## config.mk

```make
export PLATFORM = ihp-sg13g2
export DESIGN_NAME = vec_collect
export DESIGN_NICKNAME = d
export VERILOG_FILES = /design/src/rtl/vec_collect.sv
export SDC_FILE = /design/constraint.sdc
export NUM_CORES = 1
export LEC_CHECK = 0
export ABC_CLOCK_PERIOD_IN_PS = 2900
export BUFFER_PORTS_ARGS = -buffer_cell sg13g2_buf_2
export CAP_MARGIN = 20
export CORE_MARGIN = 20
export CORE_UTILIZATION = 56
export DETAILED_ROUTE_END_ITERATION = 10
export PLACE_DENSITY = 0.93
export REMOVE_ABC_BUFFERS = 1
export SYNTH_ARGS = -nofsm -noshare
export SYNTH_HDL_FRONTEND = slang
export SYNTH_SLANG_ARGS = --single-unit
```

## constraint.sdc

```tcl
create_clock -name clk -period 2.9 [get_ports clk]
set_input_delay 0.58 -clock clk [delete_from_list [all_inputs] [get_ports clk]]
set_output_delay 0.58 -clock clk [all_outputs]
set_load 0.01 [all_outputs]
```

## src/rtl/vec_collect.sv

```systemverilog
// Serializes a valid/ready element stream into COLS-wide vectors, padding short ones with max positive.
// Latency: out_valid rises on the edge that accepts the completing element; len_err is registered the same way.
// Backpressure: a fill buffer plus output register absorb one stall; in_ready drops only while a full vector waits.
module vec_collect #(
    parameter int COLS  = 1,
    parameter int WIDTH = 16
) (
    input  logic                     clk,
    input  logic                     rst_n,
    input  logic signed [WIDTH-1:0]  in_data,
    input  logic                     in_valid,
    output logic                     in_ready,
    input  logic                     in_last,
    output logic [COLS:1][WIDTH-1:0] out_vec,
    output logic                     out_valid,
    input  logic                     out_ready,
    output logic                     len_err
);

    localparam int CW = (COLS > 1) ? $clog2(COLS) : 1;
    localparam logic [CW-1:0]    CNT_LAST = CW'(COLS - 1);
    localparam logic [WIDTH-1:0] PAD      = {1'b0, {(WIDTH-1){1'b1}}};

    typedef enum logic {FILL, WAIT} state_t;

    state_t                   state, state_nxt;
    logic [CW-1:0]            cnt, cnt_nxt;
    logic [COLS:1][WIDTH-1:0] fill, fill_nxt, out_vec_nxt;
    logic                     accept, at_end, complete, xfer, out_free, load;
    logic                     out_valid_nxt, len_err_nxt;

    assign in_ready = rst_n && (state == FILL);

    always_comb begin
        accept   = in_valid && in_ready;
        at_end   = (cnt == CNT_LAST);
        complete = accept && (at_end || in_last);
        xfer     = out_valid && out_ready;
        out_free = !out_valid || out_ready;

        // Write the accepted element; a short vector pads every slot beyond it.
        fill_nxt = fill;
        for (int i = 1; i <= COLS; i++) begin
            if (accept && (int'(cnt) + 1 == i))
                fill_nxt[i] = in_data;
            else if (accept && in_last && (int'(cnt) + 1 < i))
                fill_nxt[i] = PAD;
        end

        if (complete)
            cnt_nxt = '0;
        else if (accept)
            cnt_nxt = cnt + CW'(1);
        else
            cnt_nxt = cnt;

        state_nxt   = state;
        load        = 1'b0;
        out_vec_nxt = out_vec;
        if (state == FILL) begin
            if (complete && out_free) begin
                load        = 1'b1;
                out_vec_nxt = fill_nxt;
            end else if (complete) begin
                state_nxt = WAIT;
            end
        end else begin
            if (xfer) begin
                load        = 1'b1;
                out_vec_nxt = fill;
                state_nxt   = FILL;
            end
        end

        out_valid_nxt = load ? 1'b1 : (xfer ? 1'b0 : out_valid);
        // Error when the last flag and the full count disagree.
        len_err_nxt   = complete && (at_end != in_last);
    end

    always_ff @(posedge clk or negedge rst_n) begin
        if (!rst_n)
            state <= FILL;
        else
            state <= state_nxt;
    end

    always_ff @(posedge clk or negedge rst_n) begin
        if (!rst_n) begin
            cnt       <= '0;
            fill      <= '0;
            out_vec   <= '0;
            out_valid <= 1'b0;
            len_err   <= 1'b0;
        end else begin
            cnt       <= cnt_nxt;
            fill      <= fill_nxt;
            out_vec   <= out_vec_nxt;
            out_valid <= out_valid_nxt;
            len_err   <= len_err_nxt;
        end
    end

endmodule

```

==> metrics, run 1 <==
worst hold start=out_vec[6]$_DFFE_PN0P_; Final WS setup=1.20 ns; vias in the first global route=around 1000; post-DR vias/cell=5.98; crit path launch=rst_n; top_reg_cell synth=dfrbpq_1; worst slew pin tran=0.226 ns; DP HPWL=between 3000 and 4000 um; count leader, synth=dfrbpq_1; ANT nets after route=0; Total GRT Usage=0.0568; number of remaining DRC errors=0; Synth Warn #=1; cts hold-fix bufs=0; share of cells above drive strength 1=0.459; Slew Viols, Final=0; # clock sinks=36; type of the worst setup path=in2reg; die area=0.0117 mm^2; Slew HR=0.910; tap cell count=0; Die Y-Extent=~110 um; Peak Freq=around 590 MHz; maxcap violations=0; vias=between 800 and 900; CP max FO=8; TritonCTS buffer count=9; Hold Crit Class=reg2reg; Setup TNS=0 ns; Max H-tree Level=3; Synth top area share=0.682; RSZ-0062 raised after global routing=false; R2R depth=6; Clock Path Buffers=2; # setup viols final=0; Worst-Skew Late Latency=between 0.2 and 0.25 ns; drt wl/cell=29.9 um; IO buf count=39; Row Count=17; Final min period=about 1.7 ns; Total Wirelength=around 4400 um; Power per Cell Area=~540 mW/mm^2; Crit. End Element=flip-flop; max-fanout violation count=0; CP Data Arrival Time=between 1.5 and 2 ns; largest net degree at the start of global routing=9; Die W=about 110 um; Top Ports=40; Nets=165; post-layout instance area=between 0.003 and 0.004 mm^2; post_cts resized=0; number of synthesized register bits=36; Cell Area, Placed=approximately 0.0030 mm^2; pre-CTS setup slack=around 0.97 ns; status=finished clean; Hold Fails Final Rpt=0; Final period util=0.588; global route overflow=0; count of cell types in the netlist=17; top cells by area, synth=dfrbpq_1 68%, mux2_2 13%, mux2_1 11%; P&R area growth vs syn=18.7%; initial DRC count=18; skew final=~0.007 ns; CP required=3.01 ns; final cell count without fillers=~150; antenna violations before repair=0; Starting Density=0.595; clk slew on worst S/H paths=approximately 0.050 ns; first-pass detailed-route iteration total=4; Core Box Area=between 0.004 and 0.005 mm^2; CTS tree=built; reg-to-reg startpoint=state$_DFF_PN0_; Leak=0.101 uW; largest area contributor in the netlist=dfrbpq_1; clk root buf=buf_2; hold path depth=1; placed insts=~130; peak supply drop=3800 uV; RePlAce Congestion=roughly 0.5; overall power=roughly 1600 uW; post-synthesis sequential area ratio=0.682; synthesized area=roughly 0.0026 mm^2; Cells after Synth=86; first-pass GRT wire length=6830 um; post-CTS setup buffer count=0; syn_area_per_cell=about 30 um^2; Inserted Diodes=0; startpoint types=primary input; commonest cells in the netlist=36 x dfrbpq_1, 17 x mux2_2, 16 x mux2_1
-- cell usage in the layout (no fill, tap or decap) --
cell,count
nand3b_1,1
mux2_1,16
mux2_2,17
buf_2,48
and2_1,1
nor2_1,1
o21ai_1,2
a21oi_2,1
nand4_1,1
inv_1,6
a22oi_1,1
xor2_1,1
dfrbpq_1,36
nand2b_1,1
nand3_1,1
buf_1,10
nor2_2,1
nor2b_1,1
-- per-stage QoR --
| step | hold slack (ns) | utilization |
|---|---|---|
| floorplan | 0.295 | - |
| global placement | 0.307 | 0.682 |
| detailed placement | 0.310 | 0.682 |
| CTS | 0.325 | 0.706 |
| global route | 0.338 | 0.706 |
| finish | 0.325 | 0.706 |
-- cells by family (layout without fill, tap and decap cells) --
logic type      count (synthesis)  after routing  share of synthesized area
buf+inv                         4             64                     0.0224
xor+xnor                        1              1                    0.00561
mux                            33             33                      0.243
compound gates                  4              4                     0.0168
flops                          36             36                      0.682
simple gates                    8              8                     0.0302
-- sequential cells by signal, indices dropped and copies added, names as in the netlist --
name / flops
fill: 16
out_valid: 1
out_vec: 16
cnt: 1
state: 1
len_err: 1
-- layer usage --
layer / part of all wire / routed length (um) / track usage
Metal4: 0.0096 / 42 / 0
Metal2: 0.54 / 2360 / 0.143
Metal3: 0.45 / 1970 / 0.0910
Metal5: 0 / 0 / 0
-- where the power goes --
group	total (uW)	switching, uW	internal (uW)
clock network	170	105	65.1
registers	1050	67.7	980
logic	429	164	265
total	1650	336	1310
-- cell type report --
cell class,instances,area (um^2)
timing repair buffer,49,426
fill,188,1280
clock buffer,9,81.6
sequential,36,1760
clock inverter,4,21.8
multi-input combinational,46,766
inverter,2,10.9
-- worst paths after layout --
check,to,slack [ns]
worst max-delay path,out_vec[2]$_DFFE_PN0P_,1.20
worst min-delay path,out_vec[6]$_DFFE_PN0P_,0.32
worst max register to register,out_vec[2]$_DFFE_PN0P_,1.38
worst min register to register,out_vec[6]$_DFFE_PN0P_,0.32
max in group asynchronous,out_vec[3]$_DFFE_PN0P_,1.51
min in group asynchronous,state$_DFF_PN0_,0.56
-- worst max-delay path, cell delays in order --
cell and delay [ns]:
buf_2 0.10, nand3b_1 0.15, nor2_2 0.18, buf_1 0.21, buf_1 0.23, mux2_2 0.23, mux2_1 0.12
(Power assumes the default switching activity.)
==> run 2, diff against run 1 <==
--- a/config.mk
+++ b/config.mk
@@ -5,13 +5,13 @@
 export SDC_FILE = /design/constraint.sdc
 export NUM_CORES = 1
 export LEC_CHECK = 0
-export ABC_CLOCK_PERIOD_IN_PS = 2900
+export ABC_CLOCK_PERIOD_IN_PS = 1560
 export BUFFER_PORTS_ARGS = -buffer_cell sg13g2_buf_2
 export CAP_MARGIN = 20
 export CORE_MARGIN = 20
-export CORE_UTILIZATION = 56
+export CORE_UTILIZATION = 47
 export DETAILED_ROUTE_END_ITERATION = 10
-export PLACE_DENSITY = 0.93
+export PLACE_DENSITY = 0.84
 export REMOVE_ABC_BUFFERS = 1
 export SYNTH_ARGS = -nofsm -noshare
 export SYNTH_HDL_FRONTEND = slang
==> constraint.sdc (replaced) <==
create_clock -name clk -period 1.56 [get_ports clk]
set_input_delay 0.312 -clock clk [delete_from_list [all_inputs] [get_ports clk]]
set_output_delay 0.312 -clock clk [all_outputs]
set_load 0.01 [all_outputs]
==> metrics, run 2 (same netlist as run 1, synthesis figures left out) <==
status=finished clean (unchanged); maxcap violations=0 (unchanged); Top Ports=40 (unchanged); vias in the first global route=983 (was 1018); largest stage delay on the critical path=0.24 ns (was 0.23 ns); # clock sinks=36 (unchanged); type of the worst setup path=reg2reg (was in2reg); Leak=0.143 uW (was 0.101 uW); FILL cells=239 (was 188); DP HPWL=3380 um (was 3510 um); Crit. End Element=flip-flop (unchanged); Worst-Skew Late Latency=0.21 ns (was 0.23 ns); Hold EP=state$_DFF_PN0_ (was out_vec[6]$_DFFE_PN0P_); max-fanout violation count=0 (unchanged); RePlAce Congestion=0.527 (was 0.510); Die W=114 um (was 108 um); placed insts=133 (unchanged); vias=844 (was 873); Inserted Diodes=0 (unchanged); hold path depth=2 (was 1); number of remaining DRC errors=0 (unchanged); Nets=165 (unchanged); reg-to-reg startpoint=state$_DFF_PN0_ (unchanged); worst slew pin tran=0.236 ns (was 0.226 ns); highest-count cells in the layout ignoring fill and taps=39 x buf_2, 36 x dfrbpq_1, 17 x mux2_2 (was 48 x buf_2, 36 x dfrbpq_1, 17 x mux2_2); RSZ-0062 raised after global routing=false (unchanged); Cell Area, Placed=0.00297 mm^2 (unchanged); initial DRC count=34 (was 18); RR Endpoint=out_vec[2]$_DFFE_PN0P_ (unchanged); CP required=1.65 ns (was 3.01 ns); CP Data Arrival Time=1.32 ns (was 1.82 ns); Clock Path Buffers=2 (unchanged); CP max-delay cell=buf_1 (unchanged); drt wl/cell=29.9 um (about the same); die area=0.0130 mm^2 (was 0.0117 mm^2); post-DR vias/cell=5.78 (was 5.98); Final min period=roughly 1.2 ns; Final WS setup=0.331 ns (was 1.20 ns); Slew HR=0.906 (was 0.910); biggest registers after layout=fill: 16 flops, out_vec: 16 flops (unchanged); Row Count=18 (was 17); share of cells above drive strength 1=0.459 (unchanged); Hold Crit Class=in2reg (was reg2reg); antenna violations before repair=0 (unchanged); clk slew on worst S/H paths=0.04 ns (was 0.05 ns); critical path cell sequence=nand3b_1, nor2_2, buf_1, mux2_2, mux2_1 (was buf_2, nand3b_1, nor2_2, buf_1, buf_1, mux2_2, mux2_1); tap cell count=0 (unchanged); global route overflow=0 (unchanged); pre-CTS setup slack=0.193 ns (was 0.968 ns); Hold Fails Final Rpt=0 (unchanged); largest net degree at the start of global routing=9 (unchanged); Max H-tree Level=3 (unchanged); CTS tree=built (unchanged); Final period util=0.788; post_cts resized=0 (unchanged); Slew Viols, Final=0 (unchanged); Total GRT Usage=0.0493 (was 0.0568); TritonCTS buffer count=9 (unchanged); reg-to-reg slack, setup=0.33 ns (was 1.38 ns); skew final=0.00364 ns (was 0.00681 ns); Setup TNS=0 ns (unchanged); Peak Freq=between 800 and 900 MHz; Multi-input gate area=766 um^2 (unchanged); Die Y-Extent=114 um (was 108 um); overall power=3160 uW (was 1650 uW); cts hold-fix bufs=0 (unchanged); Power per Cell Area=1010 mW/mm^2 (was 537 mW/mm^2); final cell count without fillers=146 (unchanged); commonest non-fill, non-tap cell in the layout=buf_2 (unchanged); ANT nets after route=0 (unchanged); Core Box Area=0.00503 mm^2 (was 0.00435 mm^2); startpoint types=flip-flop (was primary input); R2R depth=5 (was 6); register area=0.00176 mm^2 (unchanged); first-pass GRT wire length=6670 um (was 6830 um); first-pass detailed-route iteration total=4 (unchanged); post-CTS setup buffer count=0 (unchanged); peak supply drop=3360 uV (was 3800 uV); Starting Density=0.514 (was 0.595); P&R area growth vs syn=20.5% (was 18.7%); clk root buf=buf_4 (was buf_2); Total Wirelength=4370 um (about the same); post-layout instance area=0.00312 mm^2 (was 0.00307 mm^2); IO buf count=39 (unchanged); worst hold start=out_ready (was out_vec[6]$_DFFE_PN0P_); # setup viols final=0 (unchanged); CP max FO=8 (unchanged)
-- run 2: cell count changes in the layout (fill, tap and decap cells not counted) --
cell	delta
buf_4	+9
buf_2	-9
-- run 2: metal layers --
metal,wire length [um],global-route usage
Metal2,2310,0.121
Metal4,0,0
Metal3,2060,0.0806
Metal5,0,0
-- run 2: metrics by stage --
stage,util,hold slack [ns]
global placement,0.590,0.307
floorplan,-,0.295
global route,0.620,0.228
CTS,0.620,0.243
finish,0.620,0.250
detailed placement,0.590,0.311
-- run 2: how the worst max path moves through the flow --
stage | to | from | depth (start not counted) | slack [ns]
finish | out_vec[2]$_DFFE_PN0P_ | state$_DFF_PN0_ | 5 | 0.33
CTS | out_vec[2]$_DFFE_PN0P_ | state$_DFF_PN0_ | 5 | 0.33
global route | out_vec[3]$_DFFE_PN0P_ | state$_DFF_PN0_ | 5 | 0.26
floorplan | out_vec[0]$_DFFE_PN0P_ | in_valid | 4 | 0.34
detailed placement | out_vec[3]$_DFFE_PN0P_ | in_valid | 6 | 0.19
global placement | out_vec[9]$_DFFE_PN0P_ | in_valid | 6 | 0.25
-- run 2: final cells by class --
class	instances	share of cell area
inverters	2	0.00349
clock inverters	4	0.00698
flip-flops and latches	36	0.565
clock buffers	9	0.0419
multi-input cells	46	0.245
repair buffers	49	0.137
-- run 2: worst max-delay path, delay by kind of cell (launching register included) --
family / cells / cell delay [ns]
buf+inv: 1 / 0.24
simple gates: 2 / 0.30
mux: 2 / 0.36
flops: 1 / 0.22
-- run 2: report_power, final --
part           switching, uW  total, uW  internal (uW)
Sequential               117       1950           1830
Clock                    209        428            219
Combinational            296        789            494
==> run 3, diff against run 2 <==
--- a/config.mk
+++ b/config.mk
@@ -5,7 +5,7 @@
 export SDC_FILE = /design/constraint.sdc
 export NUM_CORES = 1
 export LEC_CHECK = 0
-export ABC_CLOCK_PERIOD_IN_PS = 1560
+export ABC_CLOCK_PERIOD_IN_PS = 1100
 export BUFFER_PORTS_ARGS = -buffer_cell sg13g2_buf_2
 export CAP_MARGIN = 20
 export CORE_MARGIN = 20
==> constraint.sdc (replaced) <==
create_clock -name clk -period 1.1 [get_ports clk]
set_input_delay 0.22 -clock clk [delete_from_list [all_inputs] [get_ports clk]]
set_output_delay 0.22 -clock clk [all_outputs]
set_load 0.01 [all_outputs]
==> metrics, run 3 (same netlist as run 1, synthesis figures left out) <==
Hold EP=state$_DFF_PN0_ (unchanged); wire length on Metal3=1960 um (was 2060 um); Hold Crit Class=in2reg (unchanged); Hold Fails Final Rpt=0 (unchanged); post-DR vias/cell=5.78 (about the same); Core Box Area=0.00503 mm^2 (unchanged); CP max-delay cell=dfrbpq_1 (was buf_1); Metal2 wire length=2300 um (was 2310 um); post-layout instance area=0.00318 mm^2 (was 0.00312 mm^2); number of remaining DRC errors=0 (unchanged); largest net degree at the start of global routing=9 (unchanged); Util after Layout=0.632 (was 0.620); crit path launch=cnt$_DFFE_PN0P_ (was state$_DFF_PN0_); global route overflow=0 (unchanged); largest stage delay on the critical path=0.22 ns (was 0.24 ns); highest-count cells in the layout ignoring fill and taps=39 x buf_2, 36 x dfrbpq_1, 17 x mux2_2 (unchanged); Total Wirelength=4320 um (was 4370 um); # setup viols final=0 (unchanged); drt wl/cell=29.2 um (was 29.9 um); clk root buf=buf_4 (unchanged); critical path cell sequence=nand2b_1, nand3_1, a21oi_2, buf_4, mux2_1 (was nand3b_1, nor2_2, buf_1, mux2_2, mux2_1); Slew HR=0.912 (was 0.906); IO buf count=39 (unchanged); first-pass GRT wire length=6720 um (was 6670 um); # clock sinks=36 (unchanged); Final min period=0.999 ns (was 1.23 ns); Nets=167 (was 165); R2R depth=5 (unchanged); clk slew on worst S/H paths=0.04 ns (about the same); Crit. End Element=flip-flop (unchanged); tap cell count=0 (unchanged); post-CTS setup buffer count=0 (unchanged); Starting Density=0.514 (unchanged); Worst-Skew Late Latency=0.22 ns (was 0.21 ns); vias=856 (was 844); commonest non-fill, non-tap cell in the layout=buf_2 (unchanged); die area=0.0130 mm^2 (unchanged); Total GRT Usage=0.0509 (was 0.0493); delay-heaviest family, CP=flip-flops (was multiplexers); CTS tree=built (unchanged); Row Count=18 (unchanged); antenna violations before repair=0 (unchanged); TritonCTS buffer count=9 (unchanged); CP max FO=8 (unchanged); peak supply drop=7060 uV (was 3360 uV); P&R area growth vs syn=22.9% (was 20.5%); Slew Viols, Final=0 (unchanged); ANT nets after route=0 (unchanged); cts hold-fix bufs=0 (unchanged); Peak Freq=1000 MHz (was 813 MHz); status=finished clean (unchanged); maxcap violations=0 (unchanged); CP required=1.20 ns (was 1.65 ns); reg-to-reg startpoint=cnt$_DFFE_PN0P_ (was state$_DFF_PN0_); FILL cells=244 (was 239); overall power=4540 uW (was 3160 uW); Die Y-Extent=114 um (unchanged); RePlAce Congestion=0.520 (was 0.527); Leak=0.139 uW (was 0.143 uW); Metal4 routed WL=55 um (was 0 um); CP bufs+invs=1 (unchanged); Cell Area, Placed=0.00302 mm^2 (was 0.00297 mm^2); type of the worst setup path=reg2reg (unchanged); startpoint types=flip-flop (unchanged); Top Ports=40 (unchanged); initial DRC count=26 (was 34); Power per Cell Area=1430 mW/mm^2 (was 1010 mW/mm^2); Clock Path Buffers=2 (unchanged); skew final=0.00374 ns (was 0.00364 ns); Multi-input gate area=766 um^2 (unchanged); post_cts resized=0 (unchanged); first-pass detailed-route iteration total=4 (unchanged); reg-to-reg slack, setup=0.10 ns (was 0.33 ns); DP HPWL=3410 um (was 3380 um); RSZ-0062 raised after global routing=false (unchanged); Die W=114 um (unchanged); share of cells above drive strength 1=0.480 (was 0.459); worst hold start=out_ready (unchanged); final cell count without fillers=148 (was 146); hold path depth=2 (unchanged); placed insts=135 (was 133); Max H-tree Level=3 (unchanged); register area=0.00176 mm^2 (unchanged); biggest registers after layout=fill: 16 flops, out_vec: 16 flops (unchanged); worst slew pin tran=0.220 ns (was 0.236 ns); Final period util=0.908 (was 0.788); CP Data Arrival Time=1.10 ns (was 1.32 ns); RR Endpoint=out_vec[8]$_DFFE_PN0P_ (was out_vec[2]$_DFFE_PN0P_); max-fanout violation count=0 (unchanged); vias in the first global route=1002 (was 983); Inserted Diodes=0 (unchanged)
-- run 3: worst register-to-register path, stage delays in order, from the launching register on --
cell,delay (ns)
dfrbpq_1,0.22
nand2b_1,0.08
nand3_1,0.13
a21oi_2,0.12
buf_4,0.16
mux2_1,0.17
-- run 3: worst max-delay path by stage --
stage | endpoint | slack, ns | depth (start not counted)
2_1_floorplan | out_vec[0]$_DFFE_PN0P_ | -0.03 | 4
3_3_place_gp | out_vec[15]$_DFFE_PN0P_ | 0.03 | 6
3_5_place_dp | out_vec[10]$_DFFE_PN0P_ | -0.03 | 6
4_1_cts | out_vec[14]$_DFFE_PN0P_ | 0.05 | 5
5_1_grt | out_vec[2]$_DFFE_PN0P_ | 0.01 | 5
6_report | out_vec[8]$_DFFE_PN0P_ | 0.10 | 5
-- run 3: layer usage --
layer | track usage | vias up | part of all wire
Metal1 | - | 456 | -
Metal2 | 0.131 | 394 | 0.53
Metal3 | 0.0786 | 6 | 0.45
Metal4 | 0 | 0 | 0.013
Metal5 | 0 | - | 0
-- run 3: final cells by class --
cell class / count / area share
multi-input cells: 46 / 0.241
repair buffers: 51 / 0.153
clock inverters: 4 / 0.00685
inverters: 2 / 0.00342
clock buffers: 9 / 0.0411
flip-flops and latches: 36 / 0.554
-- run 3: metrics by stage --
stage | TNS (ns) | hold WS (ns) | setup slack, ns
final | 0 | 0.172 | 0.101
after global routing | 0 | 0.163 | 0.0141
after CTS | 0 | 0.163 | 0.0496
after detailed placement | -0.176 | 0.309 | -0.0272
after global placement | 0 | 0.308 | 0.0261
after floorplan | -0.549 | 0.295 | -0.0343
-- run 3: power breakdown --
group	switching, uW	internal, uW
Combinational	444	750
Clock	285	310
Sequential	154	2590
